### src/rtl/pwm_pkg.sv
// Shared types and default sizing for the multi-channel PWM block.
// Center-aligned counting is compiled in only when PWM_CENTER_EN is defined.
package pwm_pkg;

    typedef enum logic {
        PWM_MODE_EDGE   = 1'b0,
        PWM_MODE_CENTER = 1'b1
    } pwm_mode_e;

    localparam int PWM_DEF_WIDTH = 8;
    localparam int PWM_DEF_NCH   = 4;

endpackage

### src/rtl/pwm_ch.sv
// One PWM channel: compares the shared counter against this channel's
// set/clear thresholds and keeps the registered output level.
// Clear always has priority over set in the same cycle.
module pwm_ch
    import pwm_pkg::*;
#(
    parameter int WIDTH = PWM_DEF_WIDTH
) (
    input  logic             clk,
    input  logic             res_ni,
    input  logic             ena_i,
    input  logic [WIDTH-1:0] cnt_i,
    input  logic             set_ok_i,
    input  logic             clr_ok_i,
    input  logic [WIDTH-1:0] set_thres_i,
    input  logic [WIDTH-1:0] clr_thres_i,
    output logic             pwm_o
);

    logic pwm_q;
    logic pwm_d;

    // Decide the next output level from the current count
    always_comb begin
        pwm_d = pwm_q;
        if (clr_ok_i && (cnt_i == clr_thres_i)) begin
            pwm_d = 1'b0;
        end else if (set_ok_i && (cnt_i == set_thres_i)) begin
            pwm_d = 1'b1;
        end
    end

    // Output register, frozen while the block is disabled
    always_ff @(posedge clk or negedge res_ni) begin
        if (!res_ni) begin
            pwm_q <= 1'b0;
        end else if (ena_i) begin
            pwm_q <= pwm_d;
        end
    end

    assign pwm_o = pwm_q;

endmodule

### src/rtl/pwm_multi_ch.sv
// Multi-channel PWM: shared period counter, shadowed configuration that is
// committed only at a period end (glitch-free updates), and NCH channel
// compare stages. Define PWM_CENTER_EN to compile in center-aligned counting;
// otherwise mode_i is ignored and edge counting always applies.
module pwm_multi_ch
    import pwm_pkg::*;
#(
    parameter int WIDTH = PWM_DEF_WIDTH,
    parameter int NCH   = PWM_DEF_NCH
) (
    input  logic                 clk,
    input  logic                 res_ni,
    input  logic                 ena,
    input  logic [WIDTH-1:0]     period_i,
    input  logic [NCH*WIDTH-1:0] set_thres_i,
    input  logic [NCH*WIDTH-1:0] clr_thres_i,
    input  logic                 mode_i,
    input  logic                 load_i,
    output logic                 pending_o,
    output logic                 period_end_o,
    output logic [WIDTH-1:0]     cnt_o,
    output logic [NCH-1:0]       pwm_o
);

    localparam logic [WIDTH-1:0] ONE = WIDTH'(1);

    logic [WIDTH-1:0]     cnt_q;
    logic [WIDTH-1:0]     cnt_d;
    logic [WIDTH-1:0]     sh_period_q;
    logic [WIDTH-1:0]     act_period_q;
    logic [NCH*WIDTH-1:0] sh_set_q;
    logic [NCH*WIDTH-1:0] sh_clr_q;
    logic [NCH*WIDTH-1:0] act_set_q;
    logic [NCH*WIDTH-1:0] act_clr_q;
    logic                 pending_q;
    logic                 commit;
    logic                 load_acc;
    logic                 set_ok;
    logic                 clr_ok;

`ifdef PWM_CENTER_EN
    pwm_mode_e sh_mode_q;
    pwm_mode_e act_mode_q;
    logic      dir_down_q;
    logic      dir_down_d;

    // Next count and direction; direction marks the state of the count it
    // accompanies, so the top count P is already "down" and 0 is "up"
    always_comb begin
        cnt_d      = cnt_q;
        dir_down_d = dir_down_q;
        if (act_period_q == '0) begin
            cnt_d = '0;
        end else if (act_mode_q == PWM_MODE_EDGE) begin
            cnt_d = (cnt_q >= act_period_q) ? '0 : cnt_q + ONE;
        end else if (dir_down_q) begin
            cnt_d = (cnt_q == '0) ? ONE : cnt_q - ONE;
        end else begin
            cnt_d = (cnt_q >= act_period_q) ? cnt_q - ONE : cnt_q + ONE;
        end
        if (cnt_d == '0) begin
            dir_down_d = 1'b0;
        end else if ((act_mode_q == PWM_MODE_CENTER) && (cnt_d == act_period_q)) begin
            dir_down_d = 1'b1;
        end
    end

    // Direction register; reaching 0 (every commit) forces it back to up
    always_ff @(posedge clk or negedge res_ni) begin
        if (!res_ni) begin
            dir_down_q <= 1'b0;
        end else if (ena) begin
            dir_down_q <= dir_down_d;
        end
    end

    // Mode follows the same shadow/active path as the other settings
    always_ff @(posedge clk or negedge res_ni) begin
        if (!res_ni) begin
            sh_mode_q  <= PWM_MODE_EDGE;
            act_mode_q <= PWM_MODE_EDGE;
        end else begin
            if (commit) begin
                act_mode_q <= sh_mode_q;
            end
            if (load_acc) begin
                sh_mode_q <= pwm_mode_e'(mode_i);
            end
        end
    end

    assign set_ok = (act_mode_q == PWM_MODE_EDGE) || !dir_down_q;
    assign clr_ok = (act_mode_q == PWM_MODE_EDGE) || dir_down_q;
`else
    logic unused_mode;

    // Edge counting only: 0..P then wrap
    always_comb begin
        cnt_d = '0;
        if ((act_period_q != '0) && (cnt_q < act_period_q)) begin
            cnt_d = cnt_q + ONE;
        end
    end

    assign set_ok      = 1'b1;
    assign clr_ok      = 1'b1;
    assign unused_mode = mode_i;
`endif

    assign load_acc     = ena && load_i;
    assign period_end_o = ena && (cnt_d == '0);
    assign commit       = period_end_o && pending_q;

    // Shared counter, frozen while disabled
    always_ff @(posedge clk or negedge res_ni) begin
        if (!res_ni) begin
            cnt_q <= '0;
        end else if (ena) begin
            cnt_q <= cnt_d;
        end
    end

    // Shadow capture, active commit and pending flag; a load in the commit
    // cycle commits the old shadow and keeps the new one pending
    always_ff @(posedge clk or negedge res_ni) begin
        if (!res_ni) begin
            sh_period_q  <= '0;
            sh_set_q     <= '0;
            sh_clr_q     <= '0;
            act_period_q <= '0;
            act_set_q    <= '0;
            act_clr_q    <= '0;
            pending_q    <= 1'b0;
        end else begin
            if (commit) begin
                act_period_q <= sh_period_q;
                act_set_q    <= sh_set_q;
                act_clr_q    <= sh_clr_q;
            end
            if (load_acc) begin
                sh_period_q <= period_i;
                sh_set_q    <= set_thres_i;
                sh_clr_q    <= clr_thres_i;
                pending_q   <= 1'b1;
            end else if (commit) begin
                pending_q <= 1'b0;
            end
        end
    end

    genvar gi;
    generate
        for (gi = 0; gi < NCH; gi++) begin : g_ch
            pwm_ch #(
                .WIDTH(WIDTH)
            ) u_ch (
                .clk        (clk),
                .res_ni     (res_ni),
                .ena_i      (ena),
                .cnt_i      (cnt_q),
                .set_ok_i   (set_ok),
                .clr_ok_i   (clr_ok),
                .set_thres_i(act_set_q[gi*WIDTH +: WIDTH]),
                .clr_thres_i(act_clr_q[gi*WIDTH +: WIDTH]),
                .pwm_o      (pwm_o[gi])
            );
        end
    endgenerate

    assign pending_o = pending_q;
    assign cnt_o     = cnt_q;

endmodule

### config.mk
export PLATFORM = ihp-sg13g2
export DESIGN_NAME = pwm_multi_ch
export DESIGN_NICKNAME = d
export VERILOG_FILES = /design/src/rtl/pwm_pkg.sv /design/src/rtl/pwm_ch.sv /design/src/rtl/pwm_multi_ch.sv
export SDC_FILE = /design/constraint.sdc
export NUM_CORES = 1
export LEC_CHECK = 0
export BUFFER_PORTS_ARGS = -buffer_cell sg13g2_buf_4
export CORE_MARGIN = 24
export CORE_UTILIZATION = 59
export CTS_BUF_LIST = sg13g2_buf_4
export DETAILED_ROUTE_END_ITERATION = 10
export PLACE_DENSITY = 0.93
export SYNTH_ARGS = -nofsm -noshare
export SYNTH_HDL_FRONTEND = slang
export SYNTH_SLANG_ARGS = --single-unit
### constraint.sdc
create_clock -name clk -period 1.9 [get_ports clk]
set_clock_uncertainty 0.15 [all_clocks]
set_input_delay 0.57 -clock clk [delete_from_list [all_inputs] [get_ports clk]]
set_output_delay 0.57 -clock clk [all_outputs]
set_load 0.02 [all_outputs]
# Word level (Yosys, flattened, before mapping)
# Cells that the tools add are included.
[op_classes]
add_sub_neg = 1
order_cmp = 1
n_eq_ne = 8
mux = 11
n_reduce_logical = 15
[ops]
columns = ["cell", "count"]
rows = [
  ["8-bit == test", 8],
  ["1-bit two-way mux", 10],
  ["2-bit nonzero test", 5],
  ["8-bit by 1-bit adder with 8-bit output, second input constant", 1],
  ["8-bit logical NOT", 1],
  ["8-bit less-than comparator", 1],
  ["8-bit two-way mux", 1],
  ["2-bit AND reduction", 4],
  ["8-bit nonzero test", 1],
  ["1-bit logical AND", 4],
]
[totals]
ff_bits = 157
in_bits = 77
out_inout_bits = 14

# Depth between registers and ports, before layout
# Gate-level depths: netlist of run 1.
[logic_depth]
depth_word = 8
depth_mapped = 10
ltp_nobuf = 6

# By module
# A second synthesis of run 1 with hierarchy kept.
[hier_totals]
cells_unflattened = 518
hier_area_um2 = 12747.8
[by_module_without_submodules]
columns = ["module", "n_inst", "cells_each", "area_each_um2", "seq_area_each_um2"]
rows = [
  ["pwm_multi_ch", 1, 394, 11115.0, 7495.3],
  ["pwm_ch", 4, 31, 408.2, 49.0],
]

# Least setup slack after synthesis of run 1
# OpenSTA, ideal clock, no wires.
[synth_timing]
path_kind = "reg-to-output"
start = "register cnt_q[0] (netlist: cnt_o[0])"
end = "output port period_end_o"
arrival_time_ps = 1076
t_required_ps = 1180
slack_ps = 104
stages_incl_launch_ff = 9
n_path_buf = 2
path_cell_list = "dfrbpq_1 > buf_8 > nor2b_2 > a221oi_1 > a221oi_1 > o21ai_1 > buf_4 > nand2b_1 > and2_1"
[synth_via]
elab_chain_cells = 5
[synth_rtl]
columns = ["item", "line_no", "text"]
rows = [
  ["from (decl)", "pwm_multi_ch.sv:27", "logic [WIDTH-1:0] cnt_q;"],
  ["from (signal assigned)", "pwm_multi_ch.sv:119", "cnt_q <= cnt_d;"],
  ["8-bit less-than comparator", "pwm_multi_ch.sv:100", "if ((act_period_q != '0) && (cnt_q < act_period_q)) begin"],
  ["1-bit logical AND", "pwm_multi_ch.sv:100", ""],
  ["8-bit two-way mux *", "pwm_multi_ch.sv:100", ""],
  ["8-bit logical NOT *", "pwm_multi_ch.sv:111", "assign period_end_o = ena && (cnt_d == '0);"],
  ["1-bit logical AND *", "pwm_multi_ch.sv:111", ""],
  ["to (decl)", "pwm_multi_ch.sv:20", "output logic period_end_o,"],
]
# Every way passes the cells marked *; elsewhere a longest branch is shown, timed or not.

# Final worst setup path of run 1
[layout_timing]
start = "register cnt_q[5] (netlist: cnt_o[5])"
end = "output port period_end_o"
# Same word-level chain as after synthesis.

==> summary.md, run 1 <==
| Metric | Value |
|---|---|
| Synth-to-layout area growth | 20.2% |
| Drt pass-1 iters | 4 |
| Most numerous cell in the Yosys netlist | dfrbpq_1 |
| TritonCTS Buffers | 49 |
| CP Launch Type | register |
| Crit-path cells | buf_1, inv_1, a22oi_1, nand3b_1, o21ai_1, nand2b_1, and2_1, buf_4 |
| Max Freq | around 470 MHz |
| WP data required | 1.18 ns |
| GRT Util Overall | 8.18% |
| Root Driver | buf_4 |
| Diode count | 0 |
| Max Cap Viol | 0 |
| Net Count, Synth | 592 |
| VDD IR max | 0.00591 V |
| Antenna violations before repair | 0 |
| CTS clk-pin slew, worst paths | ~0.04 ns |
| Yosys warns | 1 |
| Total grt overflow | 0 |
| Worst Setup End Kind | output pin |
| Leak | about 500 nW |
| Synth cell types | 28 |
| CP top delay family | simple AND/OR/NAND/NOR gates |
| Skew-Pair Late Insertion Delay | 0.39 ns |
| Hold buffers post-CTS | 0 |
| Vias per cell | 6.38 |
| Largest area contributor in the netlist | dfrbpq_1 |
| Detailed Route WL | 23.3 mm |
| Clk sinks | roughly 160 |
| Nets@finish | 796 |
| Boundary pin count | 91 |
| Largest net degree at the start of global routing | 17 |
| Initial core utilization | 60.5% |
| Core ar. | roughly 21,000 sq um |
| Power Density | 748 nW/um^2 |
| Max Root-Sink Buffers | 3 |
| Highest-delay cell along the critical path | dfrbpq_2 |
| Crit path max fanout | 3 |
| Pins Over Slew Limit | 0 |
| Final Non-Filler Cells | slightly above 700 |
| CP peak stage delay | 0.20 ns |
| WP data arrival | 1.42 ns |
| Share of layout cells above drive strength 1 | 24.2% |
| Post-Syn Instances | 515 |
| Hold Fails Final Rpt | 0 |
| Relative slew slack | about 88% |
| DRC viols | 0 |
| Avg Cell Area, Syn | 24.7 sq um |
| Period utilization | 112% |
| Placed cell area | 14,200 sq um |
| First-pass GRT wire length | between 30 and 40 mm |
| Hold WC Path Type | reg -> reg |
| Failing checks | fanout limit, setup timing |
| Slew @ Worst Pin | about 0.3 ns |
| N_taps | 0 |
| GPL Wtd Cong | 0.513 |
| Antenna viol nets, final | 0 |
| DR WL/cell | 32.4 microns |
| H-Tree Depth | 5 |
| Minimum clock period | 2.14 ns |
| Num rows | 38 |
| Final setup vio count | 27 |
| RSZ-0062 raised after global routing | yes |
| Die H | slightly below 200 microns |
| Hpwl dp | about 17 mm |
| Die Wd | 195 microns |
| Finished Cell Area | 15,300 sq um |
| Max-fanout violation count | 1 |
| Worst slack, placed | 0.0475 ns |
| Synth cell count leaders | dfrbpq_1 (157), mux2_1 (144), xnor2_1 (32), xor2_1 (32), buf_1 (21) |
| Iteration-0 DRC Markers | 217 |
| CTS tree | done |
| Via count | about 4.6k |
| Placed Cells | 648 |
| Critical path buffers and inverters | 3 |
| Sequential-to-total area share from yosys stat | 60.5% |
| Post-synthesis register bit count | 157 |
| Final worst slack | -0.237 ns |
| Post-synth top flop | dfrbpq_1 |
| Post-synth top area share | 60.5% |
| Vias in the first global route | 4,932 |
| Port Buffers | 89 |
| Die area | 37,900 sq um |
| Top cells by area, synth | dfrbpq_1 (60%), mux2_1 (21%), xnor2_1 (3.7%) |
| Outcome | finished, violations left |
| Netlist Area Pre-Place | 12,700 sq um |
| Worst Path Class, Setup | reg -> out |
==> through the flow <==
| stage | hold WS, ns | setup TNS [ns] | total power [mW] | util, % |
|---|---|---|---|---|
| finish | 0.146 | -0.792 | 11.4 | 72.7 |
| global route | 0.152 | -8.48 | 11.9 | 72.7 |
| CTS | 0.146 | -2.92 | 11.2 | 71.6 |
| detailed placement | 0.146 | 0 | 9.34 | 67.4 |
| global placement | 0.134 | 0 | 9.16 | 67.4 |
| floorplan | 0.118 | 0 | 8.60 | - |
==> power breakdown <==
part | internal, mW | switching [mW] | total (mW)
clock | 0.945 | 0.809 | 1.75
combinational | 1.88 | 1.36 | 3.23
sequential | 5.95 | 0.493 | 6.44
total | 8.77 | 2.66 | 11.4
==> timing repair <==
action,4_1_cts,5_1_grt
setup buffers,7,15
setup endpoints to repair,2,75
pin swaps,4,5
resized for setup,22,18
==> sequential cells by signal, indices dropped and copies added (netlist names) <==
register	count
cnt_o	8
pending_o	1
act_period_q	8
sh_clr_q	32
g_ch.u_ch.pwm_o	4
sh_set_q	32
act_set_q	32
act_clr_q	32
sh_period_q	8
==> cell usage in the layout, fill, tap and decap left out <==
master	instances
dfrbpq_1	155
buf_4	145
mux2_1	144
buf_1	70
xnor2_1	32
xor2_1	32
inv_1	18
o21ai_1	15
nor4_1	14
nand4_1	12
buf_2	12
nand2_1	10
a21oi_1	8
nor2_1	8
buf_8	8
nand3_1	6
nor3_1	6
nor2b_2	3
nand2b_1	3
a21o_1	3
a221oi_1	2
a22oi_1	2
and4_1	2
dfrbpq_2	2
inv_2	1
nand3b_1	1
nand2_2	1
and2_1	1
nor3_2	1
or2_1	1
or3_1	1
buf_16	1
==> worst paths after layout <==
kind | startpoint | to | slack (ns) | cells after the start
worst max register to register | cnt_o[5] | act_clr_q[14] | -0.03 | 13
worst min-delay path | sh_period_q[7] | act_period_q[7] | 0.15 | 2
worst min register to register | sh_period_q[7] | act_period_q[7] | 0.15 | 2
min in group asynchronous | res_ni | cnt_o[1] | 0.38 | 2
worst max-delay path | cnt_o[5] | period_end_o | -0.24 | 8
max in group asynchronous | res_ni | sh_set_q[25] | 0.80 | 3
==> worst min-delay path, cell delays in order (launching register included) <==
cell and delay [ns]:
dfrbpq_1 0.19, nand2_1 0.04, o21ai_1 0.05
==> routing by layer <==
layer / track usage, % / vias up / wire (microns)
Metal1: - / 2340 / -
Metal3: 12.8 / 123 / 10100
Metal4: 0.528 / 5 / 944
Metal2: 20.2 / 2128 / 12300
Metal5: 0 / - / 14
==> final cells by class <==
class	count	area (sq um)
clock buffers	49	711
clock inverters	3	16.3
fillers	791	5750
inverters	16	88.9
multi-input cells	308	4530
flip-flops and latches	157	7690
repair buffers	187	2240
==> cell families after synthesis <==
| kind of cell | after synthesis | share of synthesized area, % |
|---|---|---|
| AOI/OAI and AO/OA | 30 | 2.34 |
| and+or+nand+nor | 70 | 5.27 |
| DFF | 157 | 60.5 |
| xor gates and xnor gates | 64 | 7.31 |
| buffers and inverters | 50 | 4.04 |
| muxes | 144 | 20.6 |
Power figures use the tool's default switching activity.
==> run 2: changes to the inputs <==
--- a/config.mk
+++ b/config.mk
@@ -7,10 +7,11 @@
 export LEC_CHECK = 0
 export BUFFER_PORTS_ARGS = -buffer_cell sg13g2_buf_4
 export CORE_MARGIN = 24
-export CORE_UTILIZATION = 59
+export CORE_UTILIZATION = 53
 export CTS_BUF_LIST = sg13g2_buf_4
+export CTS_CLUSTER_SIZE = 8
 export DETAILED_ROUTE_END_ITERATION = 10
-export PLACE_DENSITY = 0.93
+export PLACE_DENSITY = 0.88
 export SYNTH_ARGS = -nofsm -noshare
 export SYNTH_HDL_FRONTEND = slang
 export SYNTH_SLANG_ARGS = --single-unit
==> constraint.sdc (replaced) <==
create_clock -name clk -period 1.8 [get_ports clk]
set_clock_uncertainty 0.15 [all_clocks]
set_input_delay 0.54 -clock clk [delete_from_list [all_inputs] [get_ports clk]]
set_output_delay 0.54 -clock clk [all_outputs]
set_load 0.02 [all_outputs]
==> run 2 against run 1 <==
The flow still finishes with violations (fanout limit, setup timing). Count of clock-buffer cells in the layout unchanged. Largest power group unchanged. Largest cell class unchanged. Die area up 8.5%. Core utilization down 7.4 points.
==> summary.md, run 2 (synthesis gave the netlist of run 1 again) <==
| Metric | Value |
|---|---|
| Clk sinks | 157 |
| CTS clk-pin slew, worst paths | 0.05 ns |
| Sw power | about 2.8 mW |
| Synth-to-layout area growth | 19.9% |
| Relative slew slack | a little over four fifths |
| Power Density | 789 nW/um^2 |
| Die H | 203 microns |
| GPL Wtd Cong | 0.513 |
| Multi-input gate area | 4540 sq um |
| Metal4 Use GR | 0.392% |
| Largest net degree at the start of global routing | 17 |
| Worst Setup End Kind | output pin |
| # fillers | approximately 1.0k |
| Metal2 usage in global routing | a little under a fifth |
| Initial core utilization | 54.4% |
| Final setup vio count | 1 |
| Max Root-Sink Buffers | 3 |
| Die area | 41,200 sq um |
| Sequential Area | 7700 sq um |
| Pins Over Slew Limit | 0 |
| DRC viols | 0 |
| Core ar. | 23,400 sq um |
| Root Driver | buf_4 |
| First-pass GRT wire length | 35.1 mm |
| Vias in the first global route | just under 5k |
| TritonCTS Buffers | 49 |
| Overall power | 12.0 mW |
| Vias per cell | between 6 and 7 |
| Max Cap Viol | 0 |
| Period utilization | 117% |
| Diode count | 0 |
| Boundary pin count | just over 90 |
| Outcome | finished, violations left |
| Hpwl dp | between 15 and 20 mm |
| Max Freq | around 480 MHz |
| VDD IR max | ~0.015 V |
| Final worst slack | -0.298 ns |
| Clock Power Share | 15.5% |
| Max-fanout violation count | 1 |
| Minimum clock period | about 2.1 ns |
| Gate power share | approximately 28% |
| Num rows | 40 |
| Final core utilization | 65.2% |
| Detailed Route WL | 23.2 mm |
| CP Launch Type | register |
| RSZ-0062 raised after global routing | yes |
| GRT Util Overall | 7.46% |
| Nets@finish | roughly 790 |
| Slew @ Worst Pin | slightly above 0.4 ns |
| DR WL/cell | around 33 microns |
| P_int | 9.24 mW |
| N_taps | 0 |
| Failing checks | fanout limit, setup timing |
| Drt pass-1 iters | 4 |
| Hold WC Path Type | reg -> reg |
| Commonest non-fill, non-tap cell in the layout | dfrbpq_1 |
| Share of layout cells above drive strength 1 | 25.5% |
| Most frequent cells in the layout | dfrbpq_1 (153), buf_4 (145), mux2_1 (144) |
| WP data required | around 1.1 ns |
| Antenna viol nets, final | 0 |
| Switching Share | 23.1% |
| Antenna violations before repair | 0 |
| Metal3 Usage GRT | 11.5% |
| Hold Fails Final Rpt | 0 |
| Seq pwr share | 56.5% |
| Skew-Pair Late Insertion Delay | 0.40 ns |
| Iteration-0 DRC Markers | about 270 |
| Final Non-Filler Cells | 710 |
| Port Buffers | a little under 90 |
| H-Tree Depth | 5 |
| Leak | 635 nW |
| WP data arrival | 1.41 ns |
| Worst Path Class, Setup | reg -> out |
| Crit path max fanout | 4 |
| Via count | 4,559 |
| Total grt overflow | 0 |
| Placed Cells | 653 |
| CTS tree | done |
| Min Hold Slack | between 0.15 and 0.2 ns |
| GR peak layer | Metal2 |
| Die Wd | 203 microns |
[run 2: changes by cell type in the layout (fill, tap and decap cells not counted), moves of 2 or more]
cell      delta
buf_1       -13
buf_8        +3
dfrbpq_1     -2
dfrbpq_2     +2
nor4_1       -2
nor4_2       +2
[run 2: path summary, 6_finish.rpt]
path,startpoint,endpoint,slack (ns),depth (start not counted)
max in group asynchronous,res_ni,sh_clr_q[21],0.79,3
worst max register to register,act_period_q[0],act_set_q[15],0.02,11
min in group asynchronous,res_ni,sh_clr_q[6],0.35,2
worst min register to register,g_ch[0].u_ch.pwm_o,g_ch[0].u_ch.pwm_o,0.15,2
worst max-delay path,cnt_o[6],period_end_o,-0.30,7
worst min-delay path,g_ch[0].u_ch.pwm_o,g_ch[0].u_ch.pwm_o,0.15,2
[run 2: layout make-up]
class | instances | area share [%]
clock buffer | 49 | 4.67
timing repair buffer | 177 | 14.3
multi-input combinational | 308 | 29.8
sequential | 157 | 50.5
clock inverter | 3 | 0.107
inverter | 16 | 0.595
[run 2: repair_timing]
item / CTS / global route
resized for setup: 14 / 25
setup buffers: 3 / 2
pin swaps: 3 / 3
setup endpoints to repair: 7 / 66
hold buffers: 0 / 0
[run 2: worst max-delay path, stage by stage (launching register included)]
cell,delay (ns)
dfrbpq_1,0.22
inv_2,0.07
a22oi_1,0.09
nand3b_1,0.15
o21ai_1,0.16
nand2b_2,0.14
and2_1,0.09
buf_4,0.10
[run 2: per-layer routing]
| metal | wire, microns | up-vias |
|---|---|---|
| Metal5 | 29 | - |
| Metal4 | 843 | 2 |
| Metal3 | 9850 | 139 |
| Metal2 | 12500 | 2094 |
| Metal1 | - | 2324 |
[run 2: power by group through the flow]
stage | Combinational, mW | Sequential (mW) | Clock, mW
after floorplan | 2.38 | 6.69 | 0
after global placement | 2.97 | 6.80 | 0
after detailed placement | 3.08 | 6.83 | 0
after CTS | 3.17 | 6.80 | 1.88
after global routing | 3.60 | 6.90 | 2.04
final | 3.36 | 6.80 | 1.87
[run 2: metrics by stage]
| step | TNS [ns] | worst slack [ns] | area [sq um] |
|---|---|---|---|
| 2_1_floorplan | 0 | 0.0343 | 12700 |
| 4_1_cts | -0.524 | -0.264 | 15100 |
| 5_1_grt | -0.782 | -0.359 | 15200 |
| 3_5_place_dp | -0.0265 | -0.0245 | 14300 |
| 3_3_place_gp | 0 | 0.107 | 14300 |
| 6_report | -0.298 | -0.298 | 15200 |
==> run 3: changes to the inputs <==
--- a/config.mk
+++ b/config.mk
@@ -7,11 +7,11 @@
 export LEC_CHECK = 0
 export BUFFER_PORTS_ARGS = -buffer_cell sg13g2_buf_4
 export CORE_MARGIN = 24
-export CORE_UTILIZATION = 53
+export CORE_UTILIZATION = 60
 export CTS_BUF_LIST = sg13g2_buf_4
 export CTS_CLUSTER_SIZE = 8
 export DETAILED_ROUTE_END_ITERATION = 10
-export PLACE_DENSITY = 0.88
+export PLACE_DENSITY = 0.94
 export SYNTH_ARGS = -nofsm -noshare
 export SYNTH_HDL_FRONTEND = slang
 export SYNTH_SLANG_ARGS = --single-unit
==> constraint.sdc (replaced) <==
create_clock -name clk -period 2.7 [get_ports clk]
set_clock_uncertainty 0.15 [all_clocks]
set_input_delay 0.81 -clock clk [delete_from_list [all_inputs] [get_ports clk]]
set_output_delay 0.81 -clock clk [all_outputs]
set_load 0.02 [all_outputs]
==> run 3 against run 2 <==
The run ends with fanout limit unresolved. Non-clock buffer count is 18 lower. Clock power shrank 34%. Critical path depth is the same. Largest cell class unchanged. Sequential share of layout area grew 1.4 points. Count of clock-buffer cells in the layout is the same. Sequential power fell by 33%. Die area fell by 9.0%. Global-route usage grew 0.75 points. Worst setup slack better by 0.43 ns. Register-to-register slack better by 0.45 ns. Worst hold slack better by 0.0020 ns.
==> summary.md, run 3 (synthesis gave the netlist of run 1 again) <==
| Metric | Value |
|---|---|
| Commonest non-fill, non-tap cell in the layout | dfrbpq_1 |
| Root Driver | buf_4 |
| Hpwl dp | 16.9 mm |
| Largest net degree at the start of global routing | 17 |
| Antenna viol nets, final | 0 |
| Total grt overflow | 0 |
| Leak | 470 nW |
| Num rows | 37 |
| Max Freq | 390 MHz |
| Min Hold Slack | 0.153 ns |
| Skew-Pair Late Insertion Delay | 0.38 ns |
| Via count | 4,441 |
| Synth-to-layout area growth | 16.6% |
| Die area | 37,500 sq um |
| VDD IR max | roughly 0.005 V |
| WP data arrival | 1.60 ns |
| Worst Path Class, Setup | reg -> out |
| Max Cap Viol | 0 |
| Minimum clock period | around 2.6 ns |
| Detailed Route WL | 22.3 mm |
| Core ar. | between 20,000 and 25,000 sq um |
| Pins Over Slew Limit | 0 |
| GPL Wtd Cong | 0.511 |
| Nets@finish | between 700 and 800 |
| Max-fanout violation count | 1 |
| Die Wd | 194 microns |
| Iteration-0 DRC Markers | around 190 |
| Routed wl Metal4 | 823 microns |
| Relative slew slack | 84.9% |
| Crit path max fanout | 7 |
| Worst Setup End Kind | output pin |
| CP Launch Type | register |
| First-pass GRT wire length | around 35 mm |
| Outcome | finished, violations left |
| TNS Setup | 0 ns |
| DR WL/cell | 32.2 microns |
| Diode count | 0 |
| Boundary pin count | 91 |
| # fillers | 791 |
| Hold WC Path Type | reg -> reg |
| Initial core utilization | between 60% and 70% |
| Vias in the first global route | 4,874 |
| Period utilization | a little over nine tenths |
| GRT Util Overall | 8.22% |
| Post-CTS resize count | 0 |
| Vias per cell | 6.42 |
| N_taps | 0 |
| CTS tree | done |
| Share of layout cells above drive strength 1 | about a fifth |
| Max Root-Sink Buffers | 3 |
| TritonCTS Buffers | 49 |
| H-Tree Depth | 5 |
| Antenna violations before repair | 0 |
| DRC viols | 0 |
| Power Density | 522 nW/um^2 |
| Failing checks | fanout limit |
| Drt pass-1 iters | 4 |
| CTS clk-pin slew, worst paths | approximately 0.040 ns |
| Final setup vio count | 0 |
| RSZ-0062 raised after global routing | no |
| Port Buffers | slightly below 90 |
| Sequential Area | just under 8000 sq um |
| Most frequent cells in the layout | dfrbpq_1 (156), mux2_1 (144), buf_4 (138) |
| Metal2 Wirelength | 11.7 mm |
| Die H | a little under 200 microns |
| Hold buffers post-CTS | 0 |
| Post-CTS setup buffer count | 0 |
| Slew @ Worst Pin | 0.379 ns |
| Worst reg2reg setup slack | 0.47 ns |
| Clk sinks | 157 |
| Multi-input gate area | 4510 sq um |
| Metal3 wire length | between 9 and 10 mm |
| Hold Fails Final Rpt | 0 |
| Overall power | 7.74 mW |
| WP data required | 1.74 ns |
[run 3: cell count changes in the layout (fill, tap and decap cells not counted), moves of 3 or more]
cell	delta
buf_4	-7
buf_2	-8
dfrbpq_2	-3
buf_1	+8
dfrbpq_1	+3
buf_8	-11
[run 3: final timing paths]
check	endpoint	cells after the start	start
setup / recovery	period_end_o	7	cnt_o[5]
hold / removal	g_ch[2].u_ch.pwm_o	2	g_ch[2].u_ch.pwm_o
setup reg to reg	act_clr_q[14]	10	cnt_o[1]
hold reg to reg	g_ch[2].u_ch.pwm_o	2	g_ch[2].u_ch.pwm_o
max in group asynchronous	sh_set_q[24]	4	res_ni
min in group asynchronous	act_clr_q[9]	2	res_ni
[run 3: report_power, final]
group | total, mW | switching, mW | internal, mW
combinational | 1.97 | 0.850 | 1.12
clock | 1.23 | 0.561 | 0.665
sequential | 4.54 | 0.357 | 4.19
[run 3: metal layers]
layer | part of all wire, % | up-vias | GRT usage [%]
Metal3 | 44 | 136 | 12.8
Metal4 | 3.7 | 0 | 0.372
Metal1 | - | 2284 | -
Metal2 | 53 | 2021 | 20.6
Metal5 | 0 | - | 0
[run 3: stage by stage]
step                utilization, %  setup slack (ns)  instance area, sq um  std cells
global placement              69.3             0.479                 14100        640
CTS                           72.9            0.0903                 14800        692
global route                  72.9            0.0295                 14800        692
floorplan                        -             0.453                 12700        515
finish                        72.9             0.135                 14800        692
detailed placement            69.3             0.442                 14100        640
[run 3: final cells by class]
class,count,area share (%)
Inverter,16,0.587
Multi-Input combinational cell,308,30.4
Clock inverter,3,0.110
Clock buffer,49,4.80
Timing Repair Buffer,159,12.2
Sequential cell,157,51.9
[run 3: worst max-delay path, cell delays in order (launching register included)]
cell	delay [ns]
dfrbpq_1	0.32
inv_1	0.10
a22oi_1	0.12
nand3b_1	0.15
o21ai_1	0.14
nand2b_1	0.17
and2_1	0.12
buf_4	0.10
